[src/rtl/cpu_bus_pkg.sv]
// Shared types and constants for the CPU-to-memory bus controller.
package cpu_bus_pkg;

  localparam int unsigned ADDR_W = 32;
  localparam int unsigned DATA_W = 32;

  typedef enum logic [1:0] {
    ST_IDLE = 2'd0,
    ST_REQ  = 2'd1,
    ST_DONE = 2'd2
  } bus_state_e;

  localparam logic BUS_READ  = 1'b0;
  localparam logic BUS_WRITE = 1'b1;

  // Value returned to the control unit when a read times out.
  localparam logic [DATA_W-1:0] TIMEOUT_RDATA = 32'h0000_0000;

  typedef struct packed {
    logic              mode;
    logic [ADDR_W-1:0] addr;
    logic [DATA_W-1:0] wdata;
  } bus_txn_t;

  // Wait counter width; a disabled timeout still needs one bit.
  function automatic int unsigned wait_cnt_width(input int unsigned timeout);
    return (timeout == 32'd0) ? 32'd1 : 32'($clog2(timeout + 32'd1));
  endfunction

endpackage

[src/rtl/bus_controller_if.sv]
// Memory-side request/acknowledge bus between the controller and the word memory.
interface bus_controller_if;
  import cpu_bus_pkg::*;

  logic              mem_req;
  logic              mem_we;
  logic [ADDR_W-1:0] mem_addr;
  logic [DATA_W-1:0] mem_wdata;
  logic              mem_ack;
  logic [DATA_W-1:0] mem_rdata;

  modport master (
    output mem_req, mem_we, mem_addr, mem_wdata,
    input  mem_ack, mem_rdata
  );

  modport slave (
    input  mem_req, mem_we, mem_addr, mem_wdata,
    output mem_ack, mem_rdata
  );
endinterface

[src/rtl/bus_wait_counter.sv]
// Clear/enable saturating wait counter with a registered terminal-count flag.
module bus_wait_counter
  import cpu_bus_pkg::*;
#(
  parameter int unsigned TIMEOUT = 255
) (
  input  logic clk,
  input  logic rst_n,
  input  logic clr_i,
  input  logic en_i,
  output logic tc_o
);

  localparam int unsigned   CW      = wait_cnt_width(TIMEOUT);
  localparam logic [CW-1:0] CNT_MAX = '1;
  localparam logic [CW-1:0] CNT_TC  = CW'(TIMEOUT);
  localparam logic          TC_EN   = (TIMEOUT != 32'd0);

  logic [CW-1:0] cnt_q, cnt_d;
  logic          tc_q;

  always_comb begin
    cnt_d = cnt_q;
    if (clr_i) begin
      cnt_d = '0;
    end else if (en_i && (cnt_q != CNT_MAX)) begin
      cnt_d = cnt_q + CW'(1);
    end
  end

  // Terminal count is computed from the next value so it lines up with cnt_q.
  always_ff @(posedge clk) begin
    if (!rst_n) begin
      cnt_q <= '0;
      tc_q  <= 1'b0;
    end else begin
      cnt_q <= cnt_d;
      tc_q  <= TC_EN && (cnt_d == CNT_TC);
    end
  end

  assign tc_o = tc_q;

endmodule

[src/rtl/bus_controller.sv]
// Single-outstanding read/write bridge from the CPU control unit to word memory,
// with misalignment detection and an acknowledge timeout.
module bus_controller
  import cpu_bus_pkg::*;
#(
  parameter int unsigned TIMEOUT = 255
) (
  input  logic                clk,
  input  logic                rst_n,
  input  logic                start_transaction,
  input  logic                mode,
  input  logic [ADDR_W-1:0]   addr,
  input  logic [DATA_W-1:0]   wdata,
  output logic [DATA_W-1:0]   rdata,
  output logic                rdata_valid,
  output logic                write_done,
  output logic                bus_error,
  output logic                busy,
  bus_controller_if.master    bus
);

  bus_state_e        state_q, state_d;
  bus_txn_t          txn_q, txn_d;
  logic              err_q, err_d;
  logic [DATA_W-1:0] rdata_q, rdata_d;

  logic rdata_valid_q, rdata_valid_d;
  logic write_done_q, write_done_d;
  logic bus_error_q, bus_error_d;
  logic busy_q, busy_d;
  logic mem_req_q, mem_req_d;
  logic mem_we_q, mem_we_d;

  logic cnt_clr_c, cnt_en_c, cnt_tc;

  bus_wait_counter #(.TIMEOUT(TIMEOUT)) u_wait_cnt (
    .clk   (clk),
    .rst_n (rst_n),
    .clr_i (cnt_clr_c),
    .en_i  (cnt_en_c),
    .tc_o  (cnt_tc)
  );

  // State, transaction latches and all outputs.
  always_ff @(posedge clk) begin
    if (!rst_n) begin
      state_q       <= ST_IDLE;
      txn_q         <= '0;
      err_q         <= 1'b0;
      rdata_q       <= '0;
      rdata_valid_q <= 1'b0;
      write_done_q  <= 1'b0;
      bus_error_q   <= 1'b0;
      busy_q        <= 1'b0;
      mem_req_q     <= 1'b0;
      mem_we_q      <= 1'b0;
    end else begin
      state_q       <= state_d;
      txn_q         <= txn_d;
      err_q         <= err_d;
      rdata_q       <= rdata_d;
      rdata_valid_q <= rdata_valid_d;
      write_done_q  <= write_done_d;
      bus_error_q   <= bus_error_d;
      busy_q        <= busy_d;
      mem_req_q     <= mem_req_d;
      mem_we_q      <= mem_we_d;
    end
  end

  always_comb begin
    state_d   = state_q;
    txn_d     = txn_q;
    err_d     = err_q;
    rdata_d   = rdata_q;
    cnt_clr_c = 1'b0;
    cnt_en_c  = 1'b0;
    unique case (state_q)
      ST_IDLE: begin
        if (start_transaction) begin
          txn_d.mode  = mode;
          txn_d.addr  = {addr[ADDR_W-1:2], 2'b00};
          txn_d.wdata = wdata;
          err_d       = (addr[1:0] != 2'b00);
          cnt_clr_c   = 1'b1;
          state_d     = err_d ? ST_DONE : ST_REQ;
        end
      end
      ST_REQ: begin
        if (bus.mem_ack) begin
          if (txn_q.mode == BUS_READ) rdata_d = bus.mem_rdata;
          err_d   = 1'b0;
          state_d = ST_DONE;
        end else begin
          cnt_en_c = 1'b1;
          // Acknowledge in the terminal cycle still wins over the timeout.
          if (cnt_tc) begin
            if (txn_q.mode == BUS_READ) rdata_d = TIMEOUT_RDATA;
            err_d   = 1'b1;
            state_d = ST_DONE;
          end
        end
      end
      ST_DONE: state_d = ST_IDLE;
      default: state_d = ST_IDLE;
    endcase
  end

  // Output values for the coming cycle, decoded from the next state only.
  always_comb begin
    busy_d        = (state_d != ST_IDLE);
    mem_req_d     = (state_d == ST_REQ);
    mem_we_d      = mem_req_d && (txn_d.mode == BUS_WRITE);
    rdata_valid_d = (state_d == ST_DONE) && (txn_d.mode == BUS_READ);
    write_done_d  = (state_d == ST_DONE) && (txn_d.mode == BUS_WRITE);
    bus_error_d   = (state_d == ST_DONE) && err_d;
  end

  assign rdata         = rdata_q;
  assign rdata_valid   = rdata_valid_q;
  assign write_done    = write_done_q;
  assign bus_error     = bus_error_q;
  assign busy          = busy_q;
  assign bus.mem_req   = mem_req_q;
  assign bus.mem_we    = mem_we_q;
  assign bus.mem_addr  = txn_q.addr;
  assign bus.mem_wdata = txn_q.wdata;

endmodule

[src/flat_wrapper.sv]
// flat-port wrapper written by rule: the top's interface ports become plain ports
module bus_controller_flat import cpu_bus_pkg::*;
#(
  parameter int unsigned TIMEOUT = 255
)
  (clk, rst_n, start_transaction, mode, addr, wdata, rdata, rdata_valid, write_done, bus_error, busy, bus_mem_req, bus_mem_we, bus_mem_addr, bus_mem_wdata, bus_mem_ack, bus_mem_rdata);
  bus_controller_if bus_i ();
  input  logic clk;
  input  logic rst_n;
  input  logic start_transaction;
  input  logic mode;
  input  logic [ADDR_W-1:0] addr;
  input  logic [DATA_W-1:0] wdata;
  output logic [DATA_W-1:0] rdata;
  output logic rdata_valid;
  output logic write_done;
  output logic bus_error;
  output logic busy;
  output wire logic [$bits(bus_i.mem_req)-1:0] bus_mem_req;
  output wire logic [$bits(bus_i.mem_we)-1:0] bus_mem_we;
  output wire logic [$bits(bus_i.mem_addr)-1:0] bus_mem_addr;
  output wire logic [$bits(bus_i.mem_wdata)-1:0] bus_mem_wdata;
  input wire logic [$bits(bus_i.mem_ack)-1:0] bus_mem_ack;
  input wire logic [$bits(bus_i.mem_rdata)-1:0] bus_mem_rdata;
  assign bus_mem_req = bus_i.mem_req;
  assign bus_mem_we = bus_i.mem_we;
  assign bus_mem_addr = bus_i.mem_addr;
  assign bus_mem_wdata = bus_i.mem_wdata;
  assign bus_i.mem_ack = bus_mem_ack;
  assign bus_i.mem_rdata = bus_mem_rdata;
  bus_controller #(.TIMEOUT(TIMEOUT)) u_core (.clk(clk), .rst_n(rst_n), .start_transaction(start_transaction), .mode(mode), .addr(addr), .wdata(wdata), .rdata(rdata), .rdata_valid(rdata_valid), .write_done(write_done), .bus_error(bus_error), .busy(busy), .bus(bus_i));
endmodule
[config.mk]
export PLATFORM = ihp-sg13g2
export DESIGN_NAME = bus_controller_flat
export DESIGN_NICKNAME = d
export VERILOG_FILES = /design/src/rtl/cpu_bus_pkg.sv /design/src/rtl/bus_controller_if.sv /design/src/rtl/bus_wait_counter.sv /design/src/rtl/bus_controller.sv /design/src/flat_wrapper.sv
export SDC_FILE = /design/constraint.sdc
export NUM_CORES = 1
export LEC_CHECK = 0
export ABC_AREA = 1
export ABC_CLOCK_PERIOD_IN_PS = 1600
export BUFFER_PORTS_ARGS = -buffer_cell sg13g2_buf_1
export CAP_MARGIN = 5
export CORE_ASPECT_RATIO = 1.2
export CORE_MARGIN = 22
export CORE_UTILIZATION = 45
export DETAILED_ROUTE_END_ITERATION = 16
export PLACE_DENSITY = 0.82
export REMOVE_ABC_BUFFERS = 1
export SLEW_MARGIN = 20
export SYNTH_ARGS = -nofsm -noshare
export SYNTH_HDL_FRONTEND = slang
export SYNTH_SLANG_ARGS = --single-unit
[constraint.sdc]
create_clock -name clk -period 1.6 [get_ports clk]
set_clock_uncertainty 0.2 [all_clocks]
set_input_delay 0 -clock clk [delete_from_list [all_inputs] [get_ports clk]]
set_output_delay 0 -clock clk [all_outputs]
set_load 0.05 [all_outputs]
======== Word-level counts from Yosys, hierarchy flattened ========
Index checks and enable logic that the tools add are counted.
cells by class
  reduce and logical (&&, ||, !) cells .... 11
  bitwise gates (word level) .............. 2
  multiplexer cells ....................... 21
  equality and inequality tests ........... 5
  $add $sub $neg .......................... 1
operators with widths
  operator                                                                count
  65-bit 2-to-1 mux                                                       2
  32-bit 2-to-1 mux                                                       4
  8-bit 2-to-1 mux                                                        2
  8-bit by 1-bit adder with 8-bit output (second input constant)          1
  8-bit equality test (second input constant)                             1
  2-bit 2-to-1 mux                                                        4
  8-bit inequality test (second input constant)                           1
  1-bit 2-to-1 mux                                                        7
  2-bit nonzero test                                                      3
  1-bit logical AND                                                       5
  2-bit by 1-bit equality test with 1-bit output (second input constant)  2
  2-bit one-hot mux with 2 select lines                                   1
  3-bit AND reduction                                                     1
  2-bit equality test (second input constant)                             1
  2-bit zero test                                                         1
  1-bit NOT                                                               2
  1-bit one-hot mux with 2 select lines                                   1
  2-bit AND reduction                                                     1
word-level totals
  register bits after elaboration ......... 113
  input port bits ......................... 101
  output and inout bits ................... 102
  word-level logic and storage cells ...... 54

======== Logic depth before layout (Yosys ltp) ========
Gate-level depths: netlist of run 1.
  word-level depth ........................ 6
  gate-level depth with buffers ........... 10
  depth with buffers taken out ............ 10

======== Modules after synthesis ========
From an unflattened synthesis of run 1, not the netlist that was laid out.
unflattened totals
  cells, all modules ...................... 652
  area, all modules ....................... 9,952.0 um^2
by module, submodules not included
  module            times used  area each (um^2)  cells an instance
  bus_controller    1           9,048.4           590
  bus_wait_counter  1           903.6             62

======== Least setup slack after synthesis of run 1 ========
Ideal clock, no wire load.
  kind .................................... reg-to-reg
  start point ............................. reg, netlist name u_core.bus.mem_req
  end point ............................... reg u_core.u_wait_cnt.tc_q (netlist: u_core.u_wait_cnt.tc_o)
  arrival ................................. 1,003 ps
  clock period less this slack ............ 1,321 ps
  cell stages (with the launch flop) ...... 9
  required time ........................... 1,282 ps
  slack ................................... 279 ps
  path through ............................ dfrbpq_1 nand2_2 nor2_2 nand3_1 a21oi_1 nand3_1 nor2_1 nand2_2 nor2_2
RTL lines
  element               RTL line                RTL
  to (signal assigned)  bus_wait_counter.sv:38  tc_q <= TC_EN && (cnt_d == CNT_TC);
  to (decl)             bus_wait_counter.sv:20  logic tc_q;

======== Final worst setup path of run 1 ========
  start point ............................. reg u_core.state_q[1]
  end point ............................... reg u_core.rdata_q[25] (netlist: u_core.rdata[25])
on the way
  cells in the longest elaborated chain, start to end .. 2
ends and longest elaborated chain
  element                                         RTL line              RTL
  from (decl)                                     bus_controller.sv:22  bus_state_e state_q, state_d;
  from (signal assigned)                          bus_controller.sv:58  state_q <= state_d;
  2-bit by 1-bit equality test with 1-bit output  bus_controller.sv:78  unique case (state_q)
  3-bit AND reduction (no line)                   n/a
  to (signal assigned)                            bus_controller.sv:61  rdata_q <= rdata_d;
  to (decl)                                       bus_controller.sv:25  logic [DATA_W-1:0] rdata_q, rdata_d;
No other way between the ends.
A chain may end at the register's enable or synchronous reset.

==> results.yml, run 1 <==
die:
  die_area_sq_um: 35000
  initial_core_util_pct: 45.5
  die_h_um: 200
  fp.dieW_um: 174
  ioPinCount: 203
  n_tap_cell: 0
  coreArea_sq_um: 20200
  rows: 41
sta:
  slew_headroom_pct: 89.4
  drv_slew: 0
  hold-worst-slack_ps: 56.9
  finalCritPeriodShare_pct: 93.1
  max_freq_mhz: 672
  drv_fanout: 1
  final_hold_viol_count: 0
  setup_viol: 0
  rsz0062_at_grt: "false"
  min_period_ps: 1490
  tightest_slew_ps: 265
  fin_tns_setup_ps: 0
yosys:
  synth_area_leaders: "dfrbpq_1 59%, a21oi_1 9.9%, buf_1 7.4%"
  synth_area_per_cell_sq_um: 15.8
  synth_comb_area_leader: "compound AO/OA/AOI/OAI gates"
  synth_top_area_share_pct: 59.2
  synth_compound_area_share_pct: 16.4
  yosys.area_share.xor_xnor_pct: 0
  ys_ff_latch: 111
  synthSimpleGateAreaFrac_pct: 10.9
  syn_area_sq_um: 9180
  synthDistinctLibCells: 23
  ys_seq_area_share_pct: 59.2
  yosys.area.top_type: "dfrbpq_1"
  muxShareOfSynthArea_pct: 0
  yosys_warnings: 1
  synthCells: 580
power:
  p_per_area_nw_per_um2: 521
  max-vdd-ir-drop_mv: 6.65
  p_leak_uw: 0.516
  finalPower_uw: 7130
layout:
  area_growth_pct: 49.2
  layout_common_cells: "254 x buf_1, 111 x dfrbpq_1, 111 x tiehi"
  final_nets: 1084
  final_common_cell: "buf_1"
  fillCellCount: 915
  diodes: 0
  layout-drive-gt1-share_pct: 4.18
  register_area_sq_um: 5440
  postLayoutCoreUtil_pct: 67.9
  postLayoutCellArea_sq_um: 13700
  multi_input_area_sq_um: 2500
global_routing:
  grt_max_degree: 17
  track_usage_pct: 9.62
  overflow: 0
  grt_pass1_wl_um: 36900
  grt_pass1_vias: 4982
  antenna_found_initial: 0
route:
  drc: 0
  dr.pass1.iters: 5
  drt_iter0_drc: 329
  wl_um: 24800
  vias: 5039
  drtAntennaViolNets: 0
  viasPerCell: 5.13
  detail_route.wl_per_cell_um: 25.3
critical_path:
  cp_max_fo: 8
  cp.arrival_ps: 1460
  critical_path.endpoint_type: "flop"
  worst-setup-path-type: "flop to flop"
  start_kind: "flop"
  worstPathRequired_ps: 1570
clocking:
  clockBufferDepth: 2
  cts_buffers: 17
  clock_latency_ps: 290
  cts.reportedPaths.clkPinSlew_ps: 30
  cts.sinks: 111
  htree_levels: 4
  cts_tree: "built"
  root_buffer: "buf_8"
placed_design:
  dp_hpwl_um: 16700
  io_buffers: 200
  post_dp_cell_area_sq_um: 11100
  place_congestion: 0.622
status:
  status: "finished with violations"
  violations: "fanout limit"
job:
  maxCapViolCount: 0
hold_path:
  hold_path_class: "input pin to flop"
==> sequential cells by signal, summed over array words and instances, names as in the netlist <==
| name | flops |
|---|---|
| u_core.bus.mem_wdata | 32 |
| u_core.rdata | 32 |
| u_core.bus.mem_addr | 30 |
| u_core.u_wait_cnt.cnt_q | 8 |
| u_core.bus.mem_req | 1 |
| u_core.bus.mem_we | 1 |
| u_core.bus_error | 1 |
| u_core.busy | 1 |
| u_core.rdata_valid | 1 |
| u_core.state_q | 1 |
| u_core.txn_q | 1 |
| u_core.u_wait_cnt.tc_o | 1 |
| u_core.write_done | 1 |
==> metrics by stage <==
step           setup WS, ps  cells
5_1_grt                52.2    982
6_report                111    982
4_1_cts                23.7    976
3_5_place_dp            130    851
2_1_floorplan         -2390    591
3_3_place_gp            189    851
==> critical path, stage by stage (launching register included) <==
cell           delay, ps
dfrbpq_1             170
inv_1                 50
nand2_2               70
nor2_1               110
nand2_2              100
buf_2                130
a21oi_1               90
dlygate4sd3_1        410
nor3_1                40
==> area by class of cell <==
cell class	instances	share of cell area (%)
multi-input cells	286	18.3
clock buffers	17	5.47
tie cells	113	5.99
clock inverters	1	0.0398
inverters	81	3.29
repair buffers	373	27.2
flip-flops and latches	111	39.7
==> where the power goes <==
part,internal (uW),switching [uW]
combinational,308,562
clock,1500,766
sequential,3940,49.5
==> metal layers <==
metal,global-route usage [%],wire (um),vias to the layer above
Metal5,0,0,-
Metal4,0.531,1200,0
Metal3,13.4,10100,189
Metal2,26.3,13500,2267
Metal1,-,-,2583
==> worst paths after layout <==
path / slack (ps) / cells after the start / startpoint / endpoint
max reg2reg: 110 / 8 / u_core.state_q[1] / u_core.rdata[25]
min: 60 / 6 / addr[0] / u_core.bus_error
min reg2reg: 80 / 2 / u_core.bus.mem_wdata[6] / u_core.bus.mem_wdata[6]
max: 110 / 8 / u_core.state_q[1] / u_core.rdata[25]
==> repair_timing <==
| action | 4_1_cts | 5_1_grt |
|---|---|---|
| hold buffers | 107 | 0 |
| endpoints found under the setup margin | 0 | 8 |
| hold endpoints to repair | 111 | 0 |
| setup buffers | 0 | 6 |
| gates resized for setup | 0 | 2 |
==> synthesized netlist by cell type <==
library cell and count:
nand2_1 12, buf_2 5, a21oi_1 100, nor3_1 35, tiehi 1, nand2_2 4
inv_4 1, a22oi_1 1, nor2b_1 1, nor2_1 51, buf_1 94, nor2b_2 1
dfrbpq_1 111, inv_2 2, buf_16 1, nor2_2 4, inv_1 78, tielo 1
nand3_1 7, nand4_1 2, o21ai_1 65, nand2b_1 1, and2_1 2
==> kinds of logic after synthesis <==
group,after synthesis
AND/OR/NAND/NOR,120
other,2
AO/OA/AOI/OAI,166
buffers and inverters,181
flip-flops,111
Note: power is estimated with default switching activity, not from simulation.
==> run 2: changes to the inputs <==
--- a/config.mk
+++ b/config.mk
@@ -14,6 +14,7 @@
 export CORE_UTILIZATION = 45
 export DETAILED_ROUTE_END_ITERATION = 16
 export PLACE_DENSITY = 0.82
+export RECOVER_POWER = 100
 export REMOVE_ABC_BUFFERS = 1
 export SLEW_MARGIN = 20
 export SYNTH_ARGS = -nofsm -noshare
==> run 2 against run 1 <==
Effect of this change:
- the flow still finishes with violations (fanout limit)
- worst hold slack is essentially flat
- die area is the same
- sequential share of layout area grew 0.13 points
- maximum frequency shrank 0.55%
==> results.yml, run 2 (synthesized netlist as in run 1, its figures left out) <==
critical_path:
  path_buf_inv: 5
  cp.arrival_ps: 1450
  worstPathRequired_ps: 1560
  start_kind: "flop"
  cp_max_fo: 8
  ff2ff_setup_slack_ps: 100
  crit_slowest_cell: "dfrbpq_1"
  crit_chain: "inv_1 -> nand2_2 -> nor2_1 -> nand2_2 -> buf_1 -> inv_1 -> buf_2 -> buf_1 -> nor2_1 -> nor3_1"
  critical_path.endpoint_type: "flop"
  crit_family: "buffers and inverters"
  worst-setup-path-type: "flop to flop"
  max_stage_delay_ps: 170
job:
  maxCapViolCount: 0
die:
  fp.dieW_um: 174
  n_tap_cell: 0
  ioPinCount: 203
  rows: 41
  initial_core_util_pct: 45.5
  die_area_sq_um: 35000
  die_h_um: 200
  coreArea_sq_um: 20200
route:
  wl_metal2_um: 13500
  viasPerCell: 5.13
  wl_metal4_um: 1190
  detail_route.wl_per_cell_um: 25.3
  wl_um: 24800
  drt_iter0_drc: 310
  dr.pass1.iters: 5
  vias: 5041
  drc: 0
  drtAntennaViolNets: 0
  route.metal3.wl_um: 10200
sta:
  min_period_ps: 1500
  rsz0062_at_grt: "false"
  final_hold_viol_count: 0
  setup_viol: 0
  fin_tns_setup_ps: 0
  slew_headroom_pct: 89.4
  drv_fanout: 1
  max_freq_mhz: 668
  drv_slew: 0
  finalCritPeriodShare_pct: 93.6
  tightest_slew_ps: 265
clocking:
  root_buffer: "buf_8"
  cts_buffers: 17
  cts.sinks: 111
  clock_latency_ps: 290
  htree_levels: 4
  clockBufferDepth: 2
  cts_tree: "built"
  cts.reportedPaths.clkPinSlew_ps: 30
global_routing:
  track_usage_pct: 9.62
  grt_max_degree: 17
  antenna_found_initial: 0
  grt_pass1_wl_um: 36900
  grt_pass1_vias: 4982
  overflow: 0
status:
  status: "finished with violations"
  violations: "fanout limit"
layout:
  area_growth_pct: 48.7
  layout_common_cells: "263 x buf_1, 111 x dfrbpq_1, 111 x tiehi"
  postLayoutCellArea_sq_um: 13600
  layout-drive-gt1-share_pct: 3.05
  final_cells: 982
  diodes: 0
  final_nets: 1084
  final_common_cell: "buf_1"
hold_path:
  hold_path_class: "input pin to flop"
power:
  p_leak_uw: 0.516
  p_per_area_nw_per_um2: 522
  max-vdd-ir-drop_mv: 6.64
placed_design:
  dp_hpwl_um: 16700
  io_buffers: 200
  dp.cells: 851
  post_dp_cell_area_sq_um: 11100
  place_congestion: 0.622
==> run 2: final timing paths <==
kind,startpoint,end,cells past startpoint
worst max-delay path,u_core.state_q[1],u_core.rdata[12],10
worst min-delay path,addr[0],u_core.bus_error,6
worst max register to register,u_core.state_q[1],u_core.rdata[12],10
worst min register to register,u_core.bus.mem_wdata[7],u_core.bus.mem_wdata[7],2
==> run 2: final cells by class <==
type / count / area (sq um)
Tie cell: 113 / 820
Clock buffer: 17 / 749
Multi-Input combinational cell: 286 / 2500
Sequential cell: 111 / 5440
Inverter: 81 / 448
Fill cell: 922 / 6510
Timing Repair Buffer: 373 / 3690
Clock inverter: 1 / 5.44
==> run 2: power by group <==
| group | total, uW | switching (uW) | internal, uW |
|---|---|---|---|
| sequential | 3990 | 49.8 | 3940 |
| combinational | 862 | 561 | 301 |
| clock | 2270 | 768 | 1500 |
| total | 7120 | 1380 | 5740 |
==> run 2: stage by stage <==
| step | worst slack [ps] | util (%) | total power [uW] | hold slack [ps] |
|---|---|---|---|---|
| final | 103 | 67.7 | 7120 | 56.4 |
| after global routing | 27.9 | 67.7 | 7340 | 44.4 |
| after CTS | 23.7 | 67.7 | 7140 | 52.8 |
| after detailed placement | 130 | 55.3 | 4710 | -0.180 |
| after global placement | 189 | 55.3 | 4700 | -0.959 |
| after floorplan | -2390 | - | 4460 | -113 |
==> run 2: repair_timing <==
action | in CTS | in global routing
endpoints found under the setup margin | 0 | 8
hold endpoints to repair | 111 | 0
hold buffers | 107 | 0
setup buffers | 0 | 6
resized for setup | 0 | 2
==> run 2: metal layers <==
layer | share of wire, % | up-vias | GRT usage (%)
Metal2 | 54 | 2272 | 26.3
Metal5 | 0 | - | 0
Metal3 | 41 | 184 | 13.4
Metal1 | - | 2585 | -
Metal4 | 4.8 | 0 | 0.531
==> run 2: worst reg2reg max path, stage delays in order, from the launching register on <==
cell and delay (ps):
dfrbpq_1 170, inv_1 50, nand2_2 70, nor2_1 110, nand2_2 100, buf_1 80, inv_1 100, buf_2 150
buf_1 150, nor2_1 60, nor3_1 120
